**src/rtl/mmio_pkg.sv**
```systemverilog
// Shared definitions for the MMIO bridge: IO window offsets, core FSM states
// and the STATUS word layout.
package mmio_pkg;

  localparam logic [11:0] OFF_RX     = 12'h000;
  localparam logic [11:0] OFF_TX     = 12'h004;
  localparam logic [11:0] OFF_LED    = 12'h008;
  localparam logic [11:0] OFF_STATUS = 12'h00C;
  localparam logic [11:0] OFF_CYCLE  = 12'h010;

  typedef enum logic [1:0] {
    IDLE    = 2'd0,
    RX_WAIT = 2'd1,
    TX_WAIT = 2'd2
  } state_t;

  function automatic logic [31:0] pack_status(input logic [15:0] rx_cnt,
                                              input logic [7:0]  tx_cnt,
                                              input logic        ovr,
                                              input logic        tx_full,
                                              input logic        rx_empty);
    return {rx_cnt, tx_cnt, 5'b0, ovr, tx_full, rx_empty};
  endfunction

endpackage

```
**src/rtl/sync_fifo.sv**
```systemverilog
// Synchronous FIFO with a free-running head (rdata is the entry at the read
// pointer). A pop on empty is ignored; a push on full is accepted only when a
// pop happens in the same cycle, so the count stays unchanged.
module sync_fifo #(
  parameter int WIDTH = 8,
  parameter int DEPTH = 16
) (
  input  logic                     clk,
  input  logic                     rstn,
  input  logic                     push,
  input  logic [WIDTH-1:0]         wdata,
  input  logic                     pop,
  output logic [WIDTH-1:0]         rdata,
  output logic                     full,
  output logic                     empty,
  output logic [$clog2(DEPTH):0]   count
);

  localparam int AW = $clog2(DEPTH);
  localparam logic [AW-1:0] PTR_ONE = 1;
  localparam logic [AW:0]   CNT_ONE = 1;
  localparam logic [AW:0]   CNT_MAX = DEPTH[AW:0];

  logic [WIDTH-1:0] mem [DEPTH];
  logic [AW-1:0]    wr_ptr;
  logic [AW-1:0]    rd_ptr;
  logic             do_push;
  logic             do_pop;

  assign empty   = (count == '0);
  assign full    = (count == CNT_MAX);
  assign do_pop  = pop && !empty;
  assign do_push = push && (!full || do_pop);
  assign rdata   = mem[rd_ptr];

  // Storage write; data array carries no reset.
  always_ff @(posedge clk) begin
    if (do_push) mem[wr_ptr] <= wdata;
  end

  // Pointer and occupancy bookkeeping; pointers wrap naturally at DEPTH.
  always_ff @(posedge clk) begin
    if (!rstn) begin
      wr_ptr <= '0;
      rd_ptr <= '0;
      count  <= '0;
    end else begin
      if (do_push) wr_ptr <= wr_ptr + PTR_ONE;
      if (do_pop)  rd_ptr <= rd_ptr + PTR_ONE;
      case ({do_push, do_pop})
        2'b10:   count <= count + CNT_ONE;
        2'b01:   count <= count - CNT_ONE;
        default: count <= count;
      endcase
    end
  end

endmodule

```
**src/rtl/mmio_bridge.sv**
```systemverilog
// Core-to-memory bridge with a 4 KiB IO window holding UART RX/TX FIFOs, an
// LED register and a STATUS word. Core requests (c_load / c_we) are one-cycle
// strobes; the address is held until c_done. RX reads on an empty FIFO and TX
// writes on a full FIFO stall in RX_WAIT / TX_WAIT.
// Optional build macro MMIO_BRIDGE_CYCLE_COUNTER_EN maps a free-running
// 32-bit cycle counter at offset 0x10.
module mmio_bridge
  import mmio_pkg::*;
#(
  parameter logic [31:0] IO_BASE    = 32'h10000,
  parameter int          FIFO_DEPTH = 16,
  parameter int          LED_W      = 8
) (
  input  logic             clk,
  input  logic             rstn,
  output logic [31:0]      mem_din,
  output logic [31:0]      mem_addr,
  output logic [3:0]       mem_we,
  input  logic [31:0]      mem_dout,
  output logic [7:0]       uart_tx_data,
  output logic             uart_tx_valid,
  input  logic             uart_tx_ready,
  input  logic [7:0]       uart_rx_data,
  input  logic             uart_rx_valid,
  input  logic [31:0]      c_din,
  input  logic [31:0]      c_addr,
  input  logic [3:0]       c_we,
  input  logic             c_load,
  output logic [31:0]      c_dout,
  output logic             c_done,
  output logic [LED_W-1:0] led
);

  localparam int CW = $clog2(FIFO_DEPTH) + 1;

  state_t        state;
  logic [31:0]   rdata;
  logic [31:0]   io_rdata;
  logic [7:0]    tx_hold;
  logic          overrun;

  logic          io_sel, is_rd, is_wr, io_rd, io_wr;
  logic [11:0]   offset;
  logic          rx_pop, rx_full, rx_empty, overrun_set, status_rd;
  logic          tx_push, tx_pop, tx_full, tx_empty;
  logic [7:0]    rx_head, tx_wdata;
  logic [CW-1:0] rx_count, tx_count;

  assign io_sel    = (c_addr[31:12] == IO_BASE[31:12]);
  assign offset    = c_addr[11:0];
  assign is_wr     = |c_we;
  assign is_rd     = c_load && !is_wr;
  assign io_rd     = (state == IDLE) && io_sel && is_rd;
  assign io_wr     = (state == IDLE) && io_sel && is_wr;
  assign status_rd = io_rd && (offset == OFF_STATUS);

  assign mem_addr = c_addr;
  assign mem_din  = c_din;
  assign mem_we   = io_sel ? 4'b0 : c_we;
  assign c_dout   = io_sel ? rdata : mem_dout;

  assign rx_pop = rstn && !rx_empty &&
                  ((io_rd && offset == OFF_RX) || state == RX_WAIT);
  assign tx_push = rstn && !tx_full &&
                   ((io_wr && offset == OFF_TX && c_we[0]) || state == TX_WAIT);
  assign tx_wdata      = (state == TX_WAIT) ? tx_hold : c_din[7:0];
  assign uart_tx_valid = !tx_empty;
  assign tx_pop        = uart_tx_valid && uart_tx_ready;
  assign overrun_set   = uart_rx_valid && rx_full && !rx_pop;

  sync_fifo #(.WIDTH(8), .DEPTH(FIFO_DEPTH)) u_rx_fifo (
    .clk(clk), .rstn(rstn), .push(uart_rx_valid), .wdata(uart_rx_data),
    .pop(rx_pop), .rdata(rx_head), .full(rx_full), .empty(rx_empty),
    .count(rx_count)
  );

  sync_fifo #(.WIDTH(8), .DEPTH(FIFO_DEPTH)) u_tx_fifo (
    .clk(clk), .rstn(rstn), .push(tx_push), .wdata(tx_wdata),
    .pop(tx_pop), .rdata(uart_tx_data), .full(tx_full), .empty(tx_empty),
    .count(tx_count)
  );

`ifdef MMIO_BRIDGE_CYCLE_COUNTER_EN
  logic [31:0] cyc_cnt;

  // Free-running cycle counter, wraps at 2^32.
  always_ff @(posedge clk) begin
    if (!rstn) cyc_cnt <= '0;
    else       cyc_cnt <= cyc_cnt + 32'd1;
  end
`endif

  // Read mux for the non-blocking IO registers; RX data is handled by the FSM.
  always_comb begin
    io_rdata = '0;
    case (offset)
      OFF_STATUS: io_rdata = pack_status(16'(rx_count), 8'(tx_count),
                                         overrun, tx_full, rx_empty);
      OFF_LED:    io_rdata = 32'(led);
`ifdef MMIO_BRIDGE_CYCLE_COUNTER_EN
      OFF_CYCLE:  io_rdata = cyc_cnt;
`endif
      default:    io_rdata = '0;
    endcase
  end

  // Core access FSM: completes accesses and stalls on empty RX / full TX.
  always_ff @(posedge clk) begin
    if (!rstn) begin
      state  <= IDLE;
      c_done <= 1'b0;
      rdata  <= '0;
    end else begin
      c_done <= 1'b0;
      case (state)
        IDLE: begin
          if (io_sel && is_rd) begin
            if (offset == OFF_RX) begin
              if (rx_empty) begin
                state <= RX_WAIT;
              end else begin
                rdata  <= {24'b0, rx_head};
                c_done <= 1'b1;
              end
            end else begin
              rdata  <= io_rdata;
              c_done <= 1'b1;
            end
          end else if (io_sel && is_wr) begin
            if (offset == OFF_TX && c_we[0] && tx_full) state  <= TX_WAIT;
            else                                        c_done <= 1'b1;
          end else if (is_rd || is_wr) begin
            c_done <= 1'b1;
          end
        end
        RX_WAIT: begin
          if (!rx_empty) begin
            rdata  <= {24'b0, rx_head};
            c_done <= 1'b1;
            state  <= IDLE;
          end
        end
        TX_WAIT: begin
          if (!tx_full) begin
            c_done <= 1'b1;
            state  <= IDLE;
          end
        end
        default: state <= IDLE;
      endcase
    end
  end

  // Capture the TX byte so a stalled write no longer needs c_din held.
  always_ff @(posedge clk) begin
    if (io_wr && offset == OFF_TX) tx_hold <= c_din[7:0];
  end

  // LED register and sticky overrun flag; a new overrun beats a STATUS clear.
  always_ff @(posedge clk) begin
    if (!rstn) begin
      led     <= '0;
      overrun <= 1'b0;
    end else begin
      if (io_wr && offset == OFF_LED) led <= c_din[LED_W-1:0];
      if (overrun_set)    overrun <= 1'b1;
      else if (status_rd) overrun <= 1'b0;
    end
  end

endmodule

```
**config.mk**
```make
export PLATFORM = ihp-sg13g2
export DESIGN_NAME = mmio_bridge
export DESIGN_NICKNAME = d
export VERILOG_FILES = /design/src/rtl/mmio_pkg.sv /design/src/rtl/sync_fifo.sv /design/src/rtl/mmio_bridge.sv
export SDC_FILE = /design/constraint.sdc
export NUM_CORES = 1
export LEC_CHECK = 0
export ABC_AREA = 0
export BUFFER_PORTS_ARGS = -buffer_cell sg13g2_buf_2
export CELL_PAD_IN_SITES_DETAIL_PLACEMENT = 0
export CELL_PAD_IN_SITES_GLOBAL_PLACEMENT = 1
export CORE_MARGIN = 24
export CORE_UTILIZATION = 49
export CTS_CLUSTER_DIAMETER = 200
export DETAILED_ROUTE_END_ITERATION = 8
export PLACE_DENSITY_LB_ADDON = 0.1
export SLEW_MARGIN = 10
export SYNTH_ARGS = -nofsm -noshare
export SYNTH_HDL_FRONTEND = slang
export SYNTH_HIERARCHICAL = 1
export SYNTH_SLANG_ARGS = --single-unit
```
**constraint.sdc**
```tcl
create_clock -name clk -period 2.39 [get_ports clk]
set_clock_uncertainty 0.2 [all_clocks]
set_input_delay 0.1195 -clock clk [delete_from_list [all_inputs] [get_ports clk]]
set_output_delay 0.1195 -clock clk [all_outputs]
set_load 0.02 [all_outputs]
```
==> flow_summary.ini, run 1 <==
[setup_path]
crit_end = u_rx_fifo/mem[7][5]
required_ns = 2.39
arrival_ns = 2.18
reg2reg_to = u_rx_fifo/mem[7][5]
crit_fanout = 8
reg2reg_from = u_rx_fifo/count[4]
criticalPathCategory = reg -> reg
rr_worst_depth = 15
cp-start-kind = flop
r2r_slack_ns = 0.21
startpoint = u_rx_fifo/count[4]
critPathCaptureType = flop

[grt]
grt_use_total = 0.0815
antenna_found_initial = 0
grt_pass1_wl_um = 84700
grt-ovfl-total = 0
grt_max_degree = 9
grt_pass1_vias = 11500

[placed_design]
gp_congestion = 0.496
dp_hpwl_um = 44300
dpl_cell_area_um2 = 34200
portBuffers = 182

[sta]
fanout_violations = 0
post-route-period-util = 0.913
slew_viol_final = 0
rsz0062_at_grt = false
worst_pin_slew_ns = 0.490
setup_viol = 0
relSlewSlack = 0.805
timing.final.crit_period_ns = 2.18
fin_setup_tns_ns = 0
hold_violations = 0
max_freq_mhz = 458

[floorplanning]
nWellTaps = 0
rows = 65
floorplan.initialDensity = 0.502
core_um2 = 61700
dieArea_um2 = 89600
die_h_um = 299
dieWidth_um = 299
ios = 231

[logic_synthesis]
yosys_warnings = 5
synth_seq_area_share = 0.541
synth_cells = 1278
synth_area_um2 = 31000
synth_seq_cells = 342
synth_top_area_frac = 0.541
synth.avg_cell_area_um2 = 24.2
synth.top_cells.by_area = dfrbpq_1 54%, mux2_1 18%, mux4_1 9.8%, buf_1 2.7%, buf_8 1.8%
yosys.area.top_type = dfrbpq_1
synth_cell_types = 36
ys.flop_type = dfrbpq_1

[min_path]
hold_path_class = in -> reg

[drt]
initialDrtViolationCount = 388
drcViolationCount = 0
wl_metal3_um = 23400
final_antenna_net_count = 0
num_vias = 10400
wl_metal4_um = 303
routed_wl_um = 56100
wl_metal2_um = 32400
drt_pass1_iterations = 4
avgViaCountPerCell = 5.73
wire_per_inst_um = 30.9

[outcome]
status = finished, final reports clean

[power_and_ir_drop]
leakage_nw = 1800
finalPower_mw = 13.7
power_density_nw_per_um2 = 371
ir_worst_vdd_mv = 7.83

[clock_network]
clkSinkCount = 342
root_buffer = buf_8
clk_latency_ns = 0.33
cts_buffers = 52
h-tree-depth = 3
cts_buffer_depth = 3
clk_pin_slew_worst_paths_ns = 0.03
cts_tree = built

[cells_and_area]
layout-drive-gt1-share = 0.169
diodes = 0
fin_nets = 1929
areaGrowthSynthToFinish_pct = 19.3
fin_util = 0.599
final_cell_mix = 342 x dfrbpq_1, 342 x tiehi, 313 x mux2_1
post-route-cell-area_um2 = 36900
fillCellCount = 2989

[run]
maxCapViolations = 0
-- how the worst min path moves through the flow --
stage | start | to | slack (ns) | depth (start not counted)
after floorplan | rstn | c_done | 0.006 | 1
after global placement | c_din[10] | mem_din[10] | 0.04 | 0
after detailed placement | c_din[10] | mem_din[10] | 0.04 | 0
after CTS | c_addr[2] | rdata[20] | 0.01 | 5
after global routing | c_addr[2] | rdata[20] | 0.03 | 5
final | c_addr[2] | rdata[20] | 0.04 | 5
-- registers in the layout (all words and copies together), names as in the netlist, 2 cells and up, named ones only --
signal	cells
u_rx_fifo/rd_ptr	4
u_tx_fifo/wr_ptr	4
state	2
u_tx_fifo/rd_ptr	4
u_rx_fifo/mem	128
u_tx_fifo/count	5
u_tx_fifo/mem	128
rdata	32
u_rx_fifo/count	5
u_rx_fifo/wr_ptr	4
led	8
tx_hold	8
-- report_power, final --
group | switching, mW | total (mW) | internal, mW
Combinational | 0.335 | 0.694 | 0.359
Sequential | 0.0794 | 8.15 | 8.07
Clock | 1.66 | 4.85 | 3.18
Total | 2.08 | 13.7 | 11.6
-- synthesized netlist by cell type, types with 17 or more instances --
master	instances
buf_4	30
mux2_1	313
buf_8	24
mux4_1	80
dfrbpq_1	342
nor2_1	24
inv_1	26
a21oi_1	21
o21ai_1	21
nor2b_1	17
nand2_1	52
and2_1	51
buf_2	21
xnor2_1	20
buf_1	114
-- metrics by stage --
step                setup slack [ns]  hold slack, ns  std cells
global placement              0.0558          0.0391       1739
detailed placement            0.0558          0.0391       1739
CTS                            0.160          0.0106       1818
global route                  0.0115          0.0287       1820
floorplan                      0.199         0.00604       1617
finish                         0.208          0.0382       1820
-- logic make-up after synthesis --
logic type | Yosys count | synth area share
AO/OA/AOI/OAI | 57 | 0.0179
XOR/XNOR | 26 | 0.0122
buffers and inverters | 215 | 0.0698
flip-flops | 342 | 0.541
multiplexers | 393 | 0.282
other | 3 | 0.000703
AND/OR/NAND/NOR | 242 | 0.0761
-- area by class of cell --
| class | count | area, um2 | area share |
|---|---|---|---|
| Clock inverter | 1 | 7.26 | 0.000197 |
| Sequential cell | 342 | 16800 | 0.454 |
| Inverter | 26 | 142 | 0.00383 |
| Multi-Input combinational cell | 718 | 12000 | 0.325 |
| Clock buffer | 57 | 2390 | 0.0647 |
| Timing Repair Buffer | 334 | 3140 | 0.0851 |
| Tie cell | 342 | 2480 | 0.0672 |
-- layer usage --
metal / vias up / global-route usage / part of all wire
Metal5: - / 0 / 0.00032
Metal4: 6 / 0.0000478 / 0.0054
Metal3: 93 / 0.126 / 0.42
Metal2: 4777 / 0.209 / 0.58
Metal1: 5559 / - / -
-- worst max-delay path, cell delays in order, from the launching register on --
cell and delay, ns:
dfrbpq_1 0.20, inv_1 0.07, nand2_1 0.06, inv_1 0.11
nor2_1 0.11, nand2_1 0.11, o21ai_1 0.12, and3_1 0.21
nor3_2 0.05, nand3_1 0.05, buf_4 0.10, buf_1 0.07
nand4_1 0.17, nor2_2 0.07, buf_2 0.17, mux2_1 0.19
-- repair_timing --
action,4_1_cts,5_1_grt
gates resized for setup,0,0
endpoints found under the hold margin,99,0
setup endpoints to repair,0,55
setup buffers,0,2
hold buffers,21,0
Power figures use the tool's default switching activity.
==> inputs of run 2 (changes only) <==
==> constraint.sdc (replaced) <==
create_clock -name clk -period 2.39 [get_ports clk]
set_clock_uncertainty 0.2 [all_clocks]
set_input_delay 0.3585 -clock clk [delete_from_list [all_inputs] [get_ports clk]]
set_output_delay 0.3585 -clock clk [all_outputs]
set_load 0.02 [all_outputs]
==> run 2 against run 1 <==
Compared with the run above: critical path depth is 6 lower; sequential share of layout area is 0.14 points lower; register-to-register slack worse by 0.03 ns; die area stayed put; core utilization is 0.18 points higher; highest routed layer is now Metal4; combinational power is 2% lower; worst setup slack worse by 0.058 ns; via count is 1.2% lower; power hardly changed; largest power group unchanged; worst hold slack better by 0.0019 ns; non-clock buffer count is 6 lower.
==> flow_summary.ini, run 2 (synthesis results as in run 1) <==
[outcome]
status = finished, final reports clean

[min_path]
hold_path_depth = 2
hold_start = uart_rx_data[7]
whs_endpoint = u_rx_fifo/mem[0][7]
hold_path_class = in -> reg

[power_and_ir_drop]
seqPwrFrac = 0.596
power_density_nw_per_um2 = 369
switching_share = 0.153
ir_worst_vdd_mv = 4.59
p_int_mw = 11.6
clkPwrFrac = 0.354
switching_power_mw = 2.09
leakage_nw = 1780
comb_power_share = 0.050

[cells_and_area]
fin_util = 0.601
layout-drive-gt1-share = 0.175
fin_nets = 1923
final_cell_mix = 342 x dfrbpq_1, 342 x tiehi, 313 x mux2_1
reg_top3 = u_rx_fifo/mem x128, u_tx_fifo/mem x128, rdata x32
areaGrowthSynthToFinish_pct = 19.7
diodes = 0

[floorplanning]
nWellTaps = 0
core_um2 = 61700
dieArea_um2 = 89600
floorplan.initialDensity = 0.502
die_h_um = 299
rows = 65
dieWidth_um = 299
ios = 231

[run]
maxCapViolations = 0

[grt]
grt_use_total = 0.0814
grt-ovfl-total = 0
grt_pass1_wl_um = 84700
antenna_found_initial = 0
grt_max_degree = 9
grt_pass1_vias = 11400

[sta]
max_freq_mhz = 447
timing.final.crit_period_ns = 2.24
relSlewSlack = 0.817
post-route-period-util = 0.937
setup_viol = 0
worst_pin_slew_ns = 0.458
hold_violations = 0
slew_viol_final = 0
fanout_violations = 0
rsz0062_at_grt = false
fin_setup_tns_ns = 0

[setup_path]
critPathCaptureType = primary output
arrival_ns = 1.68
rr_worst_depth = 13
reg2reg_to = u_rx_fifo/mem[10][4]
r2r_slack_ns = 0.18
crit_fanout = 8
cpMostUsedCell = buf_2
reg2reg_from = u_rx_fifo/count[3]
crit_buf_inv = 5
cpPeakStageDelay_ns = 0.18
crit_family = buffers and inverters
criticalPathCategory = in -> out
cp_slowest_cell = buf_1
required_ns = 1.83
cp-start-kind = input port
critical_path.cell_chain = buf_2, nor4_2, nand4_1, or2_1, buf_1, buf_1, buf_2, mux2_1, buf_2

[clock_network]
cts_buffer_depth = 3
cts_tree = built
clkSinkCount = 342
clk_pin_slew_worst_paths_ns = 0.03
h-tree-depth = 3
clk_latency_ns = 0.32
root_buffer = buf_8
cts_buffers = 52

[drt]
wire_per_inst_um = 30.9
avgViaCountPerCell = 5.68
initialDrtViolationCount = 386
final_antenna_net_count = 0
num_vias = 10300
drt_pass1_iterations = 4
drcViolationCount = 0
routed_wl_um = 56000

[placed_design]
dp_hpwl_um = 44500
portBuffers = 182
gp_congestion = 0.506
run 2: cell count changes in the layout (fill, tap and decap cells not counted):
cell,previous run,this run
nor4_2,11,12
nor4_1,6,5
dlygate4sd3_1,21,1
nand2_1,52,51
a21oi_2,0,1
buf_2,205,191
a21oi_1,21,20
nand2_2,7,8
buf_1,94,101
buf_8,15,36
run 2: cell type report:
type	instances	area [um2]
clock inverters	1	7.26
fillers	3037	24600
flip-flops and latches	342	16800
tie cells	342	2480
clock buffers	57	2390
repair buffers	328	3240
inverters	26	142
multi-input cells	718	12000
run 2: how the worst max path moves through the flow:
| stage | from | to | slack, ns | depth (start not counted) |
|---|---|---|---|---|
| global route | flop | uart_tx_data[1] | 0.02 | 5 |
| detailed placement | c_addr[25] | u_tx_fifo/mem[6][6] | -0.01 | 12 |
| CTS | flop | uart_tx_data[1] | 0.04 | 5 |
| finish | c_addr[18] | c_dout[8] | 0.15 | 9 |
| floorplan | c_addr[13] | u_tx_fifo/mem[7][0] | 0.02 | 14 |
| global placement | c_addr[25] | u_tx_fifo/count[3] | 0.007 | 13 |
run 2: power by group through the flow:
stage                     combinational, mW  clock (mW)  sequential, mW
after global placement                0.667           0            8.21
after detailed placement              0.675           0            8.22
after CTS                             0.680        4.91            8.16
after global routing                  0.749        5.12            8.17
after floorplan                       0.510           0            8.19
final                                 0.683        4.85            8.15
run 2: stage by stage:
stage / power (mW) / hold WS [ns] / area [um2] / setup WS, ns / std cells
floorplan: 8.70 / 0.0541 / 33400 / 0.0207 / 1617
global placement: 8.88 / 0.0652 / 34600 / 0.00723 / 1755
detailed placement: 8.90 / 0.0663 / 34600 / -0.0106 / 1755
CTS: 13.7 / 0.00180 / 37000 / 0.0358 / 1813
global route: 14.0 / 0.00422 / 37000 / 0.0157 / 1814
finish: 13.7 / 0.0402 / 37000 / 0.150 / 1814
run 2: per-layer routing:
layer	track usage	vias up	part of all wire	wire (um)
Metal2	0.206	4721	0.57	32200
Metal3	0.127	51	0.42	23700
Metal4	0	0	0.0040	226
Metal1	-	5535	-	-
Metal5	0	-	0	0
run 2: timing repair:
action | CTS | global route
endpoints found under the setup margin | 0 | 41
resized for setup | 0 | 4
hold buffers | 0 | 1
endpoints found under the hold margin | 0 | 1
setup buffers | 0 | 0
==> inputs of run 3 (changes only) <==
--- a/config.mk
+++ b/config.mk
@@ -14,6 +14,7 @@
 export CTS_CLUSTER_DIAMETER = 200
 export DETAILED_ROUTE_END_ITERATION = 8
 export PLACE_DENSITY_LB_ADDON = 0.1
+export REMOVE_ABC_BUFFERS = 1
 export SLEW_MARGIN = 10
 export SYNTH_ARGS = -nofsm -noshare
 export SYNTH_HDL_FRONTEND = slang
==> run 3 against run 2 <==
Compared with the run above: wire length down 0.87%; sequential power about the same; critical path depth unchanged; die area unchanged; register-to-register slack about the same; first-iteration DRC count down 7.3%; maximum frequency up 0.29%; clock power about the same; power down 0.12%; via count down 1.5%; worst hold slack worse by 0.0025 ns; core utilization about the same; critical path type unchanged; critical endpoint is now c_dout[15]; largest cell class unchanged; highest routed layer is now Metal5.
==> flow_summary.ini, run 3 (synthesis results as in run 1) <==
[sta]
max_freq_mhz = 448
fanout_violations = 0
post-route-period-util = 0.934
worst_pin_slew_ns = 0.488
hold_violations = 0
whs_ns = 0.0376
relSlewSlack = 0.805
setup_viol = 0
timing.final.crit_period_ns = 2.23
slew_viol_final = 0
rsz0062_at_grt = true

[grt]
grt_max_degree = 9
antenna_found_initial = 0
grt_pass1_vias = 11400
grt_pass1_wl_um = 83900
grt_use_total = 0.0806
grt-ovfl-total = 0

[clock_network]
clk_pin_slew_worst_paths_ns = 0.03
cts_tree = built
h-tree-depth = 3
cts_buffers = 52
clkSinkCount = 342
cts_buffer_depth = 3
root_buffer = buf_8
clk_latency_ns = 0.33

[placed_design]
dpl_cell_area_um2 = 34600
portBuffers = 182
gp_congestion = 0.482
dp_hpwl_um = 43500

[setup_path]
crit_fanout = 8
critPathCaptureType = primary output
reg2reg_from = u_rx_fifo/count[3]
rr_worst_depth = 13
reg2reg_to = u_rx_fifo/count[1]
startpoint = c_addr[27]
crit_buf_inv = 5
cpPeakStageDelay_ns = 0.23
cpMostUsedCell = buf_2
criticalPathCategory = in -> out
r2r_slack_ns = 0.17
required_ns = 1.83
cp_slowest_cell = nor4_1
critical_path.cell_chain = buf_2, nor4_1, nand2_1, or2_1, buf_1, buf_2, buf_2, mux2_1, buf_2
arrival_ns = 1.67
crit_family = buffers and inverters
cp-start-kind = input port

[power_and_ir_drop]
switching_power_mw = 2.07
switching_share = 0.152
power_density_nw_per_um2 = 369
ir_worst_vdd_mv = 3.69
p_int_mw = 11.6
leakage_nw = 1790
clkPwrFrac = 0.354
seqPwrFrac = 0.596
comb_power_share = 0.049
finalPower_mw = 13.7

[outcome]
status = finished, final reports clean

[floorplanning]
die_h_um = 299
dieArea_um2 = 89600
floorplan.initialDensity = 0.502
nWellTaps = 0
dieWidth_um = 299
ios = 231
core_um2 = 61700
rows = 65

[run]
maxCapViolations = 0

[drt]
wire_per_inst_um = 30.6
avgViaCountPerCell = 5.59
num_vias = 10200
drt_pass1_iterations = 4
final_antenna_net_count = 0
drcViolationCount = 0
routed_wl_um = 55600
initialDrtViolationCount = 358

[cells_and_area]
fin_util = 0.600
post-route-cell-area_um2 = 37000
fillCellCount = 3021
fin_nets = 1926
areaGrowthSynthToFinish_pct = 19.6
layout-drive-gt1-share = 0.172
reg_top3 = u_rx_fifo/mem x128, u_tx_fifo/mem x128, rdata x32
diodes = 0
final_cell_mix = 342 x dfrbpq_1, 342 x tiehi, 313 x mux2_1

[min_path]
hold_start = uart_rx_data[5]
hold_path_depth = 2
whs_endpoint = u_rx_fifo/mem[0][5]
hold_path_class = in -> reg
-- run 3: changes by cell type in the layout (fill, tap and decap cells not counted), sizes merged --
| cell | delta |
|---|---|
| buf | +3 |
-- run 3: power by group through the flow --
stage	Combinational [mW]	Sequential, mW	Clock [mW]
floorplan	0.399	8.19	0
global placement	0.658	8.21	0
detailed placement	0.666	8.22	0
CTS	0.670	8.15	4.91
global route	0.743	8.17	5.11
finish	0.673	8.15	4.84
-- run 3: how the worst max path moves through the flow --
stage                               end  slack (ns)  cells past startpoint
floorplan           u_tx_fifo/mem[4][0]       -0.90                     10
global placement    u_tx_fifo/mem[4][5]       0.002                     12
detailed placement  u_tx_fifo/mem[4][6]       -0.04                     12
CTS                          c_dout[19]        0.02                      9
global route         u_rx_fifo/count[1]     -0.0009                     13
finish                       c_dout[15]        0.16                      9
-- run 3: worst reg2reg max path: stages (launching register included) --
cell and delay (ns):
dfrbpq_1 0.27, nor4_2 0.09, nand2_1 0.08, inv_1 0.11
nor2_1 0.10, nand2_1 0.11, o21ai_1 0.07, and3_1 0.19
buf_1 0.18, nand2b_1 0.16, a21oi_1 0.18, mux2_1 0.15
xor2_1 0.11, and2_1 0.10
-- run 3: metal layers --
metal,vias to the layer above,global-route usage,wire [um]
Metal3,52,0.124,22800
Metal5,-,0,68
Metal4,6,0,468
Metal2,4549,0.207,32300
Metal1,5549,-,-
-- run 3: layout make-up --
cell class	instances	area, um2	share of cell area
timing repair buffer	331	3240	0.0875
clock buffer	57	2390	0.0645
tie	342	2480	0.0670
multi-input combinational	718	12000	0.324
sequential	342	16800	0.452
inverter	26	142	0.00382
clock inverter	1	7.26	0.000196
-- run 3: per-stage QoR --
| step | worst slack, ns | setup TNS (ns) | std cells |
|---|---|---|---|
| after floorplan | -0.900 | -112.98 | 1428 |
| after global placement | 0.00234 | 0 | 1756 |
| after detailed placement | -0.0435 | -1.61 | 1756 |
| after CTS | 0.0216 | 0 | 1814 |
| after global routing | -0.000934 | -0.000934 | 1817 |
| final | 0.157 | 0 | 1817 |
-- run 3: what timing repair did --
item	in CTS	in global routing
hold endpoints to repair	0	1
endpoints found under the setup margin	0	38
setup buffers	0	2
hold buffers	0	1
gates resized for setup	0	3
